File: src/rtl/fir_sched_pkg.sv
// Shared types and default widths for the FIR tap-chain sequencer.
package fir_pkg;

    typedef enum logic [1:0] {
        IDLE  = 2'd0,
        RUN   = 2'd1,
        FLUSH = 2'd2
    } fir_state_t;

    localparam int NTAPS_DEF = 8;
    localparam int IW_DEF    = 16;
    localparam int TW_DEF    = IW_DEF;
    localparam int OW_DEF    = IW_DEF + TW_DEF + 8;

    // Number of zero pulses needed to push every live sample out of the chain.
    function automatic int fill_count(input int ntaps);
        return ntaps + 1;
    endfunction

endpackage

File: src/rtl/fir_sched_if.sv
// Valid/ready stream used for both the sample input and the result output.
interface fir_sched_if
    import fir_pkg::*;
#(
    parameter int W = IW_DEF
);
    logic         valid;
    logic         ready;
    logic [W-1:0] data;

    modport master (output valid, output data, input  ready);
    modport slave  (input  valid, input  data, output ready);
endinterface

File: src/rtl/fir_sched_obuf.sv
// Two-entry valid/ready result FIFO with occupancy output.
module fir_obuf
    import fir_pkg::*;
#(
    parameter int W = OW_DEF
) (
    input  logic         i_clk,
    input  logic         i_rst_n,
    input  logic         i_valid,
    input  logic [W-1:0] i_data,
    output logic         o_valid,
    output logic [W-1:0] o_data,
    input  logic         i_ready,
    output logic [1:0]   o_occ
);

    logic [W-1:0] mem [2];
    logic         wr_ptr;
    logic         rd_ptr;
    logic [1:0]   cnt;
    logic         do_push;
    logic         do_pop;

    assign do_pop  = o_valid & i_ready;
    // A push into a full buffer is legal only when the head leaves this cycle.
    assign do_push = i_valid & ((cnt != 2'd2) | do_pop);

    always_ff @(posedge i_clk or negedge i_rst_n) begin
        if (!i_rst_n) begin
            for (int unsigned i = 0; i < 2; i++) begin
                mem[i] <= '0;
            end
            wr_ptr <= 1'b0;
            rd_ptr <= 1'b0;
            cnt    <= '0;
        end else begin
            if (do_push) begin
                mem[wr_ptr] <= i_data;
                wr_ptr      <= ~wr_ptr;
            end
            if (do_pop) begin
                rd_ptr <= ~rd_ptr;
            end
            case ({do_push, do_pop})
                2'b10:   cnt <= cnt + 2'd1;
                2'b01:   cnt <= cnt - 2'd1;
                default: cnt <= cnt;
            endcase
        end
    end

    assign o_valid = (cnt != 2'd0);
    assign o_data  = mem[rd_ptr];
    assign o_occ   = cnt;

endmodule

File: src/rtl/fir_sched.sv
// Sequencer for the systolic FIR tap chain: sample intake, ce pulses, result buffering, tap writes.
// Optional FIR_SCHED_WARMUP_EN drops the partial sums of the first NTAPS pulses after start.
module fir_sched
    import fir_pkg::*;
#(
    parameter int NTAPS = NTAPS_DEF,
    parameter int IW    = IW_DEF,
    parameter int TW    = IW,
    parameter int OW    = IW + TW + 8,
    parameter int AW    = $clog2(NTAPS)
) (
    input  logic          i_clk,
    input  logic          i_rst_n,

    input  logic          i_cfg_we,
    input  logic [AW-1:0] i_cfg_addr,
    input  logic [TW-1:0] i_cfg_data,
    output logic          o_cfg_err,

    input  logic          i_start,
    input  logic          i_flush,

    fir_sched_if.slave    s_if,

    output logic          o_fir_ce,
    output logic [IW-1:0] o_fir_sample,
    output logic          o_tap_we,
    output logic [AW-1:0] o_tap_addr,
    output logic [TW-1:0] o_tap_data,
    input  logic [OW-1:0] i_fir_acc,

    fir_sched_if.master   m_if,

    output logic          o_busy
);

    localparam int CW = $clog2(NTAPS + 2);
    localparam logic [CW-1:0] FILL_C = CW'(fill_count(NTAPS));
`ifdef FIR_SCHED_WARMUP_EN
    localparam logic [CW-1:0] WARM_C = CW'(NTAPS);
`endif

    fir_state_t    state, state_nxt;
    logic [CW-1:0] fill_cnt;
    logic [CW-1:0] flush_cnt;
    logic          cap_pend;
    logic          cap_keep;
    logic          keep_now;
    logic [1:0]    occ;
    logic          pop;
    logic          credit;

    assign pop = m_if.valid & m_if.ready;
    // A slot freed by this cycle's pop is usable now, sustaining one sample per cycle.
    assign credit = ((({1'b0, occ}) + {2'b00, cap_pend}) < 3'd2) | pop;

`ifdef FIR_SCHED_WARMUP_EN
    assign keep_now = (fill_cnt >= WARM_C);
`else
    assign keep_now = 1'b1;
`endif

    always_ff @(posedge i_clk or negedge i_rst_n) begin
        if (!i_rst_n) begin
            state <= IDLE;
        end else begin
            state <= state_nxt;
        end
    end

    always_comb begin
        state_nxt    = state;
        o_fir_ce     = 1'b0;
        o_fir_sample = '0;
        s_if.ready   = 1'b0;
        case (state)
            IDLE: begin
                if (i_start) begin
                    state_nxt = RUN;
                end
            end
            RUN: begin
                s_if.ready   = credit;
                o_fir_sample = s_if.data;
                o_fir_ce     = s_if.valid & credit;
                if (i_flush) begin
                    state_nxt = FLUSH;
                end
            end
            FLUSH: begin
                o_fir_ce = credit & (flush_cnt < FILL_C);
                // Leave only once the final zero pulse's capture has landed.
                if ((flush_cnt == FILL_C) && cap_pend) begin
                    state_nxt = IDLE;
                end
            end
            default: state_nxt = IDLE;
        endcase
    end

    always_ff @(posedge i_clk or negedge i_rst_n) begin
        if (!i_rst_n) begin
            cap_pend  <= 1'b0;
            cap_keep  <= 1'b0;
            fill_cnt  <= '0;
            flush_cnt <= '0;
        end else begin
            cap_pend <= o_fir_ce;
            cap_keep <= keep_now;
            if ((state == IDLE) && i_start) begin
                fill_cnt <= '0;
            end else if (o_fir_ce && (fill_cnt != FILL_C)) begin
                fill_cnt <= fill_cnt + 1'b1;
            end
            if (state == RUN) begin
                flush_cnt <= '0;
            end else if ((state == FLUSH) && o_fir_ce) begin
                flush_cnt <= flush_cnt + 1'b1;
            end
        end
    end

    always_ff @(posedge i_clk or negedge i_rst_n) begin
        if (!i_rst_n) begin
            o_tap_we   <= 1'b0;
            o_tap_addr <= '0;
            o_tap_data <= '0;
            o_cfg_err  <= 1'b0;
        end else begin
            o_tap_we  <= i_cfg_we && (state == IDLE);
            o_cfg_err <= i_cfg_we && (state != IDLE);
            if (i_cfg_we && (state == IDLE)) begin
                o_tap_addr <= i_cfg_addr;
                o_tap_data <= i_cfg_data;
            end
        end
    end

    fir_obuf #(
        .W (OW)
    ) u_obuf (
        .i_clk   (i_clk),
        .i_rst_n (i_rst_n),
        .i_valid (cap_pend & cap_keep),
        .i_data  (i_fir_acc),
        .o_valid (m_if.valid),
        .o_data  (m_if.data),
        .i_ready (m_if.ready),
        .o_occ   (occ)
    );

    assign o_busy = (state != IDLE);

endmodule

File: src/flat_wrapper.sv
// flat-port wrapper written by rule: the top's interface ports become plain ports
module fir_sched_flat import fir_pkg::*;
#(
    parameter int NTAPS = NTAPS_DEF,
    parameter int IW    = IW_DEF,
    parameter int TW    = IW,
    parameter int OW    = IW + TW + 8,
    parameter int AW    = $clog2(NTAPS)
)
  (i_clk, i_rst_n, i_cfg_we, i_cfg_addr, i_cfg_data, o_cfg_err, i_start, i_flush, o_fir_ce, o_fir_sample, o_tap_we, o_tap_addr, o_tap_data, i_fir_acc, o_busy, s_if_valid, s_if_data, s_if_ready, m_if_valid, m_if_data, m_if_ready);
  fir_sched_if #(.W(16)) s_if_i ();
  fir_sched_if #(.W(40)) m_if_i ();
  input  logic i_clk;
  input  logic i_rst_n;
  input  logic i_cfg_we;
  input  logic [AW-1:0] i_cfg_addr;
  input  logic [TW-1:0] i_cfg_data;
  output logic o_cfg_err;
  input  logic i_start;
  input  logic i_flush;
  output logic o_fir_ce;
  output logic [IW-1:0] o_fir_sample;
  output logic o_tap_we;
  output logic [AW-1:0] o_tap_addr;
  output logic [TW-1:0] o_tap_data;
  input  logic [OW-1:0] i_fir_acc;
  output logic o_busy;
  input wire logic [$bits(s_if_i.valid)-1:0] s_if_valid;
  input wire logic [$bits(s_if_i.data)-1:0] s_if_data;
  output wire logic [$bits(s_if_i.ready)-1:0] s_if_ready;
  output wire logic [$bits(m_if_i.valid)-1:0] m_if_valid;
  output wire logic [$bits(m_if_i.data)-1:0] m_if_data;
  input wire logic [$bits(m_if_i.ready)-1:0] m_if_ready;
  assign s_if_i.valid = s_if_valid;
  assign s_if_i.data = s_if_data;
  assign s_if_ready = s_if_i.ready;
  assign m_if_valid = m_if_i.valid;
  assign m_if_data = m_if_i.data;
  assign m_if_i.ready = m_if_ready;
  fir_sched #(.NTAPS(NTAPS), .IW(IW), .TW(TW), .OW(OW), .AW(AW)) u_core (.i_clk(i_clk), .i_rst_n(i_rst_n), .i_cfg_we(i_cfg_we), .i_cfg_addr(i_cfg_addr), .i_cfg_data(i_cfg_data), .o_cfg_err(o_cfg_err), .i_start(i_start), .i_flush(i_flush), .s_if(s_if_i), .o_fir_ce(o_fir_ce), .o_fir_sample(o_fir_sample), .o_tap_we(o_tap_we), .o_tap_addr(o_tap_addr), .o_tap_data(o_tap_data), .i_fir_acc(i_fir_acc), .m_if(m_if_i), .o_busy(o_busy));
endmodule
File: config.mk
export PLATFORM = asap7
export DESIGN_NAME = fir_sched_flat
export DESIGN_NICKNAME = d
export VERILOG_FILES = /design/src/rtl/fir_sched_pkg.sv /design/src/rtl/fir_sched_if.sv /design/src/rtl/fir_sched_obuf.sv /design/src/rtl/fir_sched.sv /design/src/flat_wrapper.sv
export SDC_FILE = /design/constraint.sdc
export NUM_CORES = 1
export LEC_CHECK = 0
export BUFFER_PORTS_ARGS = -buffer_cell BUFx2_ASAP7_75t_R
export CORE_ASPECT_RATIO = 0.5
export CORE_UTILIZATION = 45
export CORNER = BC
export CTS_BUF_LIST = BUFx4_ASAP7_75t_R
export DETAILED_ROUTE_END_ITERATION = 16
export PLACE_DENSITY = 0.68
export SETUP_SLACK_MARGIN = 30.0
export SYNTH_ARGS = -nofsm -noshare
export SYNTH_HDL_FRONTEND = slang
export SYNTH_HIERARCHICAL = 1
export SYNTH_MINIMUM_KEEP_SIZE = 0
export SYNTH_SLANG_ARGS = --single-unit
File: constraint.sdc
# times in ps, capacitances in fF
create_clock -name i_clk -period 190 [get_ports i_clk]
set_input_delay 19 -clock i_clk [delete_from_list [all_inputs] [get_ports i_clk]]
set_output_delay 19 -clock i_clk [all_outputs]
set_load 1 [all_outputs]
==> results of run 1 <==
-- metrics by stage --
stage	util (%)	hold WS, ps	cell area [sq um]
2_1_floorplan	-	2.10	86.8
5_1_grt	75.4	0.139	132
3_3_place_gp	57.4	33.8	100
6_report	75.4	2.88	132
4_1_cts	72.8	0.333	127
3_5_place_dp	57.4	33.9	100
-- final timing paths --
kind / start / end / cells past startpoint
min in group asynchronous: i_rst_n / u_core/u_obuf/mem[40] / 4
worst max-delay path: u_core/u_obuf/o_occ[0] / o_fir_ce / 6
worst min-delay path: i_fir_acc[24] / u_core/u_obuf/mem[64] / 4
worst max register to register: u_core/cap_pend / u_core/u_obuf/mem[56] / 7
worst min register to register: u_core/flush_cnt[3] / u_core/flush_cnt[3] / 1
max in group asynchronous: i_rst_n / u_core/o_tap_data[14] / 4
-- repair_timing --
item	in CTS	in global routing
cloned	32	4
endpoints found under the setup margin	145	167
pin swaps	63	32
setup buffers	21	15
hold buffers	146	4
resized for setup	222	53
hold endpoints to repair	127	4
-- cell families (layout without fill, tap and decap cells) --
logic type	Yosys count	count (layout)	synth area share [%]
AND/OR/NAND/NOR	181	181	19.7
AO/OA/AOI/OAI	157	158	18.9
flip-flops	113	113	52.5
buffers and inverters	111	513	8.28
XOR/XNOR	3	3	0.607
other	2	114	0.107
-- final cells by class --
| cell class | count | area (sq um) |
|---|---|---|
| Inverter | 73 | 3.31 |
| Sequential cell | 113 | 42.8 |
| Multi-Input combinational cell | 342 | 37.4 |
| Clock inverter | 10 | 0.612 |
| Timing Repair Buffer | 410 | 38.4 |
| Tie cell | 114 | 4.99 |
| Tap cell | 68 | 1.98 |
| Fill cell | 821 | 42.9 |
| Clock buffer | 20 | 2.04 |
-- synthesized netlist by cell type (4+ instances only) --
| cell type | n |
|---|---|
| DFFASRHQNx1 | 113 |
| NAND2x1 | 88 |
| OA21x2 | 83 |
| INVx1 | 70 |
| AO21x1 | 63 |
| AND3x1 | 59 |
| BUFx2 | 21 |
| NOR2x1 | 20 |
| BUFx3 | 8 |
| BUFx6f | 7 |
| AND2x2 | 6 |
| OA211x2 | 4 |
-- flip-flops by register name (all words and copies together) (netlist names), 2 cells and up --
name and count:
u_core/o_tap_data 16, u_core/o_tap_addr 3, u_core/u_obuf/o_occ 2, u_core/u_obuf/mem 80, u_core/flush_cnt 4, u_core/state 2
-- cells in the final DEF (no fill, tap or decap), drive strengths merged --
cell type,count
OA22,1
OR3,1
AO21,66
NOR2,20
OR4,3
INV,83
BUF,430
AO22,1
AND3,59
AO31,2
DFFASRHQN,113
OAI22,1
TIEHI,114
AND4,1
OA21,83
OA211,4
NAND2,89
XNOR2,3
AND2,7
OR5,1
-- worst max-delay path, stage by stage, from the launching register on --
cell	delay, ps
DFFASRHQNx1	57
INVx5	9
AO21x2	18
NAND2x1	10
OA211x2	28
AO21x1	20
BUFx3	15
-- report_power, final --
group	internal [W]	switching, W	leakage (nW)	total [W]
Clock	0.000267	0.000344	1.88	0.000611
Combinational	0.00210	0.00138	64.7	0.00348
Sequential	0.00149	0.000416	13.1	0.00190
-- metal layers --
| metal | part of all wire [%] | global-route usage (%) | routed length [um] | vias up |
|---|---|---|---|---|
| M3 | 48 | 22.7 | 1130 | 608 |
| M6 | 0 | 0 | 0 | 0 |
| M2 | 35 | 27.1 | 823 | 4030 |
| M7 | 0 | 0 | 0 | - |
| M1 | - | - | - | 2729 |
| M5 | 4.0 | 3.68 | 95 | 0 |
| M4 | 13 | 4.55 | 307 | 100 |
==> results.json, run 1 <==
{
  "status": "finished with violations",
  "violations": "negative setup slack",
  "dr.pass1.iters": 4,
  "htreeDepth": 4,
  "cts_buffers": 17,
  "cts_num_sinks": 113,
  "ys_seq_area_share_pct": 52.5,
  "total_power_w": 0.00599,
  "yosysTopAreaCell": "DFFASRHQNx1",
  "root_buffer": "BUFx4",
  "port_buffers": 162,
  "max_freq_mhz": 4350,
  "viasPerCell": 6.49,
  "drive_gt1_share_pct": 58.7,
  "rows": 34,
  "crit_path_start_kind": "flip-flop",
  "synth.avg_cell_area_sq_um": 0.144,
  "min_period_ps": 230,
  "fin_ws_ps": -39.8,
  "p_per_area_nw_per_um2": 45500,
  "cts_tree": "built",
  "antenna_left": 0,
  "ir_drop_v": 0.0117,
  "grt_setup_unrepaired": "yes",
  "max_slew.worst_pin.slew_ps": 84.2,
  "drt_iter0_markers": 146,
  "relSlewSlack_pct": 73.7,
  "vias": 7467,
  "die_width_um": 21.1,
  "hold_path_class": "input pin to flip-flop",
  "final_hold_viol_count": 0,
  "setup_tns_ps": -937,
  "gp_congestion": 0.556,
  "io_pins": 163,
  "grt_pass1_wl_um": 3600,
  "criticalPathCategory": "flip-flop to output pin",
  "dp_cells": 898,
  "drcViolationCount": 0,
  "report.final.slew_viol_count": 0,
  "syn_inst": 567,
  "grt_usage_pct": 11.8,
  "ys_ff_latch": 113,
  "synth_top_cell_area_share_pct": 52.5,
  "syn2layout_area_growth_pct": 61.1,
  "n_antenna_cell": 0,
  "clock_latency_ps": 53,
  "fin_crit_sh_pct": 121,
  "setup_viol": 58,
  "worstPathArrival_ps": 211,
  "grt_max_degree": 35,
  "pre_cts_ws_ps": 10.3,
  "die_area_sq_um": 243,
  "netlist_area_sq_um": 81.7,
  "worst_clock_skew_ps": 2.87,
  "coreArea_sq_um": 174,
  "die_y_um": 11.5,
  "synth_cell_type_count": 29,
  "cp-end-kind": "output pin",
  "p_leak_nw": 79.7,
  "wl_per_cell_um": 2.05,
  "max_cap_viol_count": 0,
  "start_util_pct": 46.8,
  "cp_max_fo": 3,
  "wirelength_um": 2360,
  "r2r_slack_ps": 4,
  "dp_hpwl_um": 1250,
  "grt_pass1_vias": 6935,
  "synthArstFlopShare_pct": 100,
  "netlist_top_cells_area": "DFFASRHQNx1 (52%), OA21x2 (10%), NAND2x1 (9.4%), AO21x1 (6.7%), AND3x1 (6.3%)",
  "yosys_warnings": 34,
  "nNetsFinal": 1153,
  "gr-total-overflow": 0,
  "critPathRequiredTime_ps": 171,
  "path_clk_slew_ps": 16,
  "cts_buffer_depth": 2,
  "final_cells": 1150,
  "yosys_most_used_dff": "DFFASRHQNx1"
}
No activity file was read; power rests on OpenSTA's default activity.
==> run 2, diff against run 1 <==
- SYNTH_HIERARCHICAL: 1 -> not set
- SYNTH_MINIMUM_KEEP_SIZE: 0 -> not set
==> run 2 against run 1 <==
The run still ends with negative setup slack unresolved. Worst setup slack improved by 19 ps. Synthesized area fell by 1.8%. First-iteration DRC count fell by 22%. Cell area up 4.4%. Critical endpoint is now m_if_data[29]. Combinational power grew 4%.
==> results.json, run 2 <==
{
  "final_hold_viol_count": 0,
  "status": "finished with violations",
  "antenna_left": 0,
  "yosys_most_used_dff": "DFFASRHQNx1",
  "rows": 34,
  "fin_ws_ps": -20.9,
  "hold-path-endpoint": "u_core.u_obuf.mem[12]",
  "path_cells": "BUFx6f, BUFx4, OA21x2, BUFx2",
  "max_cap_viol_count": 0,
  "regArea_sq_um": 42.8,
  "final_cells": 1188,
  "layout_common_cells": "BUFx2 (311), TIEHIx1 (114), DFFASRHQNx1 (113), AO21x1 (103), NOR2x2 (81)",
  "regMostFlops": "u_core.u_obuf.mem",
  "die_width_um": 20.9,
  "relSlewSlack_pct": 79.4,
  "p_per_area_nw_per_um2": 45900,
  "cts_num_sinks": 113,
  "worstPathArrival_ps": 192,
  "multi_input_area_sq_um": 37.6,
  "synth_common_cells": "DFFASRHQNx1 (113), AO21x1 (103), NOR2x1 (98), INVx1 (69), NAND2x1 (48)",
  "viasPerCell": 6.24,
  "drcViolationCount": 0,
  "max_freq_mhz": 4740,
  "final_common_cell": "BUFx2",
  "ir_drop_v": 0.0119,
  "min_period_ps": 211,
  "critPathRequiredTime_ps": 171,
  "drt_iter0_markers": 114,
  "dp_cells": 888,
  "holdPathStages": 4,
  "synth_top_cell_area_share_pct": 53.4,
  "die_area_sq_um": 239,
  "max_slew.worst_pin.slew_ps": 65.8,
  "port_buffers": 162,
  "syn2layout_area_growth_pct": 71.3,
  "clock_latency_ps": 55,
  "worst_clock_skew_ps": 4.51,
  "grt_setup_unrepaired": "yes",
  "cts_buffer_depth": 2,
  "violations": "negative setup slack",
  "vias": 7410,
  "report.final.slew_viol_count": 0,
  "swShare_pct": 36.7,
  "gr-total-overflow": 0,
  "start_util_pct": 46.4,
  "ys_seq_area_share_pct": 53.4,
  "setup_viol": 57,
  "clock_power_share_pct": 10.7,
  "coreArea_sq_um": 173,
  "grt_usage_pct": 11.0,
  "p_sw_w": 0.00232,
  "wirelength_um": 2250,
  "setup_tns_ps": -841,
  "path_clk_slew_ps": 19,
  "cp-end-kind": "output pin",
  "yosysTopAreaCell": "DFFASRHQNx1",
  "die_y_um": 11.4,
  "p_seq_share_pct": 31.7,
  "crit_buf_inv": 3,
  "criticalPathCategory": "flip-flop to output pin",
  "cp_slowest_cell": "DFFASRHQNx1",
  "cp_max_fo": 15,
  "htreeDepth": 4,
  "largest_reg_flops": 80,
  "synthArstFlopShare_pct": 100,
  "netlist_top_cells_area": "DFFASRHQNx1 (53%), AO21x1 (11%), NOR2x1 (11%), OA21x2 (5.7%), NAND2x1 (5.2%)",
  "drive_gt1_share_pct": 57.6,
  "fill_cells": 763,
  "yosys_warnings": 1,
  "reg2regPathDepth": 8,
  "dr.pass1.iters": 4,
  "yosysMostFrequentCell": "DFFASRHQNx1",
  "worstHoldStart": "i_fir_acc[12]",
  "crit_family": "buffers and inverters",
  "gp_congestion": 0.557,
  "hold_path_class": "input pin to flip-flop",
  "ys_ff_latch": 113,
  "r2r_slack_ps": 2,
  "grt_max_degree": 40,
  "synth_cell_type_count": 21,
  "root_buffer": "BUFx4",
  "grt_pass1_vias": 6798,
  "r2r-start": "u_core.u_obuf.o_occ[1]",
  "cts_buffers": 17,
  "top_regs": "u_core.u_obuf.mem x80, u_core.o_tap_data x16, u_core.flush_cnt x4",
  "dp_hpwl_um": 1120,
  "n_antenna_cell": 0,
  "nNetsFinal": 1189,
  "pwr-share-comb_pct": 57.6,
  "synth.avg_cell_area_sq_um": 0.142,
  "crit_path_start_kind": "flip-flop",
  "io_pins": 163,
  "p_int_w": 0.00400,
  "fin_crit_sh_pct": 111,
  "wl_per_cell_um": 1.90,
  "p_leak_nw": 80.3,
  "syn_inst": 563,
  "grt_pass1_wl_um": 3390,
  "critPathMaxStageDelay_ps": 48,
  "cts_tree": "built",
  "netlist_area_sq_um": 80.2,
  "timing.rr.end": "u_core.u_obuf.mem[37]"
}
==> run 2: cell count changes after synthesis, moves of 5 or more <==
cell / delta
NAND2x1: -40
BUFx6f: -7
OA21x2: -38
AND3x1: -38
AO21x1: +40
OR3x1: +5
NOR2x1: +78
BUFx2: +10
==> run 2: worst max path at each step <==
stage               slack, ps                    from                     to  cells after the start
floorplan                  15         u_core.cap_pend  u_core.u_obuf.mem[20]                      5
global placement           22  u_core.u_obuf.o_occ[1]   u_core.u_obuf.mem[6]                      5
detailed placement         20  u_core.u_obuf.o_occ[1]  u_core.u_obuf.mem[17]                      5
CTS                       -18    u_core.u_obuf.rd_ptr          m_if_data[18]                      5
global route              -28    u_core.u_obuf.rd_ptr           m_if_data[0]                      5
finish                    -21    u_core.u_obuf.rd_ptr          m_if_data[29]                      4
==> run 2: per-stage QoR <==
stage	total power (W)	hold slack [ps]	setup slack (ps)	util, %	instance area (sq um)
6_report	0.00631	1.81	-20.9	79.4	137
5_1_grt	0.00651	0.0520	-27.8	79.4	137
4_1_cts	0.00594	0.0746	-17.7	75.7	131
3_5_place_dp	0.00432	23.2	19.7	57.3	99.2
3_3_place_gp	0.00430	22.9	22.3	57.3	99.2
2_1_floorplan	0.00365	2.10	14.6	-	85.4
==> run 2: power by group through the flow <==
stage | Clock, W | Sequential [W] | Combinational, W
after CTS | 0.000677 | 0.00195 | 0.00332
after global routing | 0.000704 | 0.00203 | 0.00378
after detailed placement | 0 | 0.00188 | 0.00244
after floorplan | 0 | 0.00184 | 0.00181
final | 0.000676 | 0.00200 | 0.00363
after global placement | 0 | 0.00188 | 0.00243
==> run 2: cell type report <==
cell class	instances	area share, %
Timing Repair Buffer	449	31.8
Sequential cell	113	31.2
Multi-Input combinational cell	343	27.4
Tie cell	114	3.63
Inverter	69	2.21
Tap cell	68	1.44
Clock buffer	17	1.26
Clock inverter	15	1.12
==> run 2: worst reg2reg max path, stage delays in order, from the launching register on <==
cell and delay [ps]:
DFFASRHQNx1 47, BUFx3 19, NOR2x2 9, AOI211x1 23, BUFx6f 24, BUFx6f 16
BUFx16f 16, NOR2x2 8, AO21x1 12
==> run 2: logic make-up after synthesis <==
group | Yosys count | share of synthesized area, %
compound gates | 160 | 19.0
flops | 113 | 53.4
xor+xnor | 3 | 0.600
other cells | 1 | 0.0545
buf+inv | 106 | 7.23
simple gates | 180 | 19.7
==> run 2: repair_timing <==
action | 4_1_cts | 5_1_grt
cloned | 31 | 6
setup buffers | 26 | 21
setup endpoints to repair | 141 | 162
hold buffers | 179 | 5
gates resized for setup | 177 | 70
pin swaps | 52 | 10
endpoints found under the hold margin | 207 | 8
==> run 2: routing by layer <==
| metal | vias up | GRT usage [%] | wire length, um |
|---|---|---|---|
| M1 | 2763 | - | - |
| M2 | 3983 | 25.0 | 767 |
| M3 | 572 | 21.7 | 1090 |
| M4 | 92 | 4.28 | 307 |
| M5 | 0 | 3.34 | 84 |
| M6 | 0 | 0 | 0 |
| M7 | - | 0 | 0 |
==> run 3, diff against run 2 <==
- CTS_BUF_LIST: BUFx4_ASAP7_75t_R -> BUFx4_ASAP7_75t_R BUFx8_ASAP7_75t_R BUFx16f_ASAP7_75t_R
- CTS_CLUSTER_DIAMETER: not set -> 25
- TNS_END_PERCENT: not set -> 1
==> run 3 against run 2 <==
The run still ends with negative setup slack unresolved. Clock-buffer cell count increased by 5. Worst hold slack improved by 0.75 ps. Maximum frequency decreased by 9.1%. Combinational power decreased by 12%. Cell area decreased by 3.0%. Clock power increased by 100%. Highest routed layer unchanged.
==> results.json, run 3 (same netlist as run 2, synthesis figures left out) <==
{
  "fin_ws_ps": -42.1,
  "relSlewSlack_pct": 63.8,
  "min_period_ps": 232,
  "cp-end-kind": "output pin",
  "layout_common_cells": "BUFx2 (361), TIEHIx1 (114), DFFASRHQNx1 (113), AO21x1 (103), BUFx3 (72)",
  "crit_buf_inv": 4,
  "root_buffer": "BUFx4",
  "clock_latency_ps": 77,
  "report.final.slew_viol_count": 0,
  "io_pins": 163,
  "regArea_sq_um": 42.8,
  "final_hold_viol_count": 0,
  "gr-total-overflow": 0,
  "worst_clock_skew_ps": 5.22,
  "gp_congestion": 0.570,
  "status": "finished with violations",
  "die_width_um": 20.9,
  "violations": "negative setup slack",
  "grt_max_degree": 71,
  "crit_family": "buffers and inverters",
  "p_per_area_nw_per_um2": 49100,
  "cp_slowest_cell": "DFFASRHQNx1",
  "crit_path_start_kind": "flip-flop",
  "die_y_um": 11.4,
  "cts_buffer_depth": 2,
  "multi_input_area_sq_um": 36.5,
  "viasPerCell": 6.14,
  "n_antenna_cell": 0,
  "die_area_sq_um": 239,
  "cts_buffers": 17,
  "regMostFlops": "u_core.u_obuf.mem",
  "hold_path_class": "input pin to flip-flop",
  "criticalPathCategory": "flip-flop to output pin",
  "start_util_pct": 46.4,
  "dp_hpwl_um": 1110,
  "nNetsFinal": 1194,
  "path_clk_slew_ps": 10,
  "syn2layout_area_growth_pct": 66.1,
  "cts_num_sinks": 113,
  "drive_gt1_share_pct": 56.1,
  "setup_viol": 74,
  "ir_drop_v": 0.0161,
  "cts_tree": "built",
  "grt_usage_pct": 10.1,
  "final_common_cell": "BUFx2",
  "drcViolationCount": 0,
  "largest_reg_flops": 80,
  "grt_pass1_vias": 6721,
  "critPathRequiredTime_ps": 171,
  "fin_crit_sh_pct": 122,
  "pre_cts_ws_ps": 18.5,
  "cp_max_fo": 5,
  "coreArea_sq_um": 173,
  "grt_setup_unrepaired": "yes",
  "path_cells": "BUFx6f, BUFx12f, BUFx10, NAND2x1, OA21x2, BUFx2",
  "drt_iter0_markers": 142,
  "top_regs": "u_core.u_obuf.mem x80, u_core.o_tap_data x16, u_core.flush_cnt x4",
  "vias": 7307,
  "dp_cells": 886,
  "rows": 34,
  "final_cells": 1190,
  "worstPathArrival_ps": 213,
  "max_cap_viol_count": 0,
  "grt_pass1_wl_um": 3170,
  "fill_cells": 775,
  "antenna_left": 0,
  "wirelength_um": 2120,
  "max_freq_mhz": 4310,
  "port_buffers": 162,
  "htreeDepth": 4,
  "max_slew.worst_pin.slew_ps": 116,
  "critPathMaxStageDelay_ps": 42,
  "p_leak_nw": 72.1,
  "wl_per_cell_um": 1.78,
  "dr.pass1.iters": 3
}
## run 3: worst paths after layout
path	start	to	slack [ps]	depth (start not counted)
hold reg to reg	u_core.u_obuf.mem[24]	u_core.u_obuf.mem[24]	49	2
setup / recovery	u_core.u_obuf.rd_ptr	m_if_data[36]	-42	6
max in group asynchronous	i_rst_n	u_core.u_obuf.mem[42]	132	7
min in group asynchronous	i_rst_n	u_core.u_obuf.mem[78]	6	6
setup reg to reg	u_core.u_obuf.o_occ[0]	u_core.u_obuf.mem[54]	-12	4
hold / removal	s_if_valid	u_core.cap_pend	3	6
## run 3: per-layer routing
metal  track usage (%)  wire length, um  vias up
M3                20.3             1060      548
M4                4.22              275      100
M5                3.42               86        0
M7                   0                0        -
M1                   -                -     2770
M6                   0                0        0
M2                21.9              698     3889
## run 3: power breakdown
part | switching (W) | total (W) | internal, W | leakage, nW
Sequential | 0.000482 | 0.00199 | 0.00151 | 13.0
Combinational | 0.00128 | 0.00318 | 0.00190 | 52.9
Clock | 0.000435 | 0.00137 | 0.000938 | 6.22
Total | 0.00220 | 0.00654 | 0.00434 | 72.1
## run 3: worst register-to-register path, stage by stage (launching register included)
cell and delay, ps:
DFFASRHQNx1 57, AOI211x1 30, BUFx24 35, NOR2x2 50, AO21x1 14
## run 3: what timing repair did
| action | CTS | global route |
|---|---|---|
| setup endpoints to repair | 171 | 178 |
| cloned | 5 | 1 |
| endpoints found under the hold margin | 222 | 46 |
| pin swaps | 38 | 48 |
| setup buffers | 6 | 0 |
| resized for setup | 134 | 38 |
| hold buffers | 187 | 76 |
## run 3: cell type report
type	count	area share, %
clock buffers	22	4.53
clock inverters	7	0.317
inverters	69	2.26
multi-input cells	343	27.3
flip-flops and latches	113	32.1
well taps	68	1.49
tie cells	114	3.74
repair buffers	454	28.2
## run 3: stage by stage
stage               total power, W  util, %  TNS [ps]  instance area, sq um  hold WS (ps)
floorplan                  0.00364        -         0                  85.3          2.10
global placement           0.00429     57.1         0                  98.8          32.7
detailed placement         0.00431     57.1         0                  98.8          32.1
CTS                        0.00633     72.8     -1941                   126         -43.1
global route               0.00674     77.0     -2352                   133         0.273
finish                     0.00654     77.0     -2051                   133          2.56
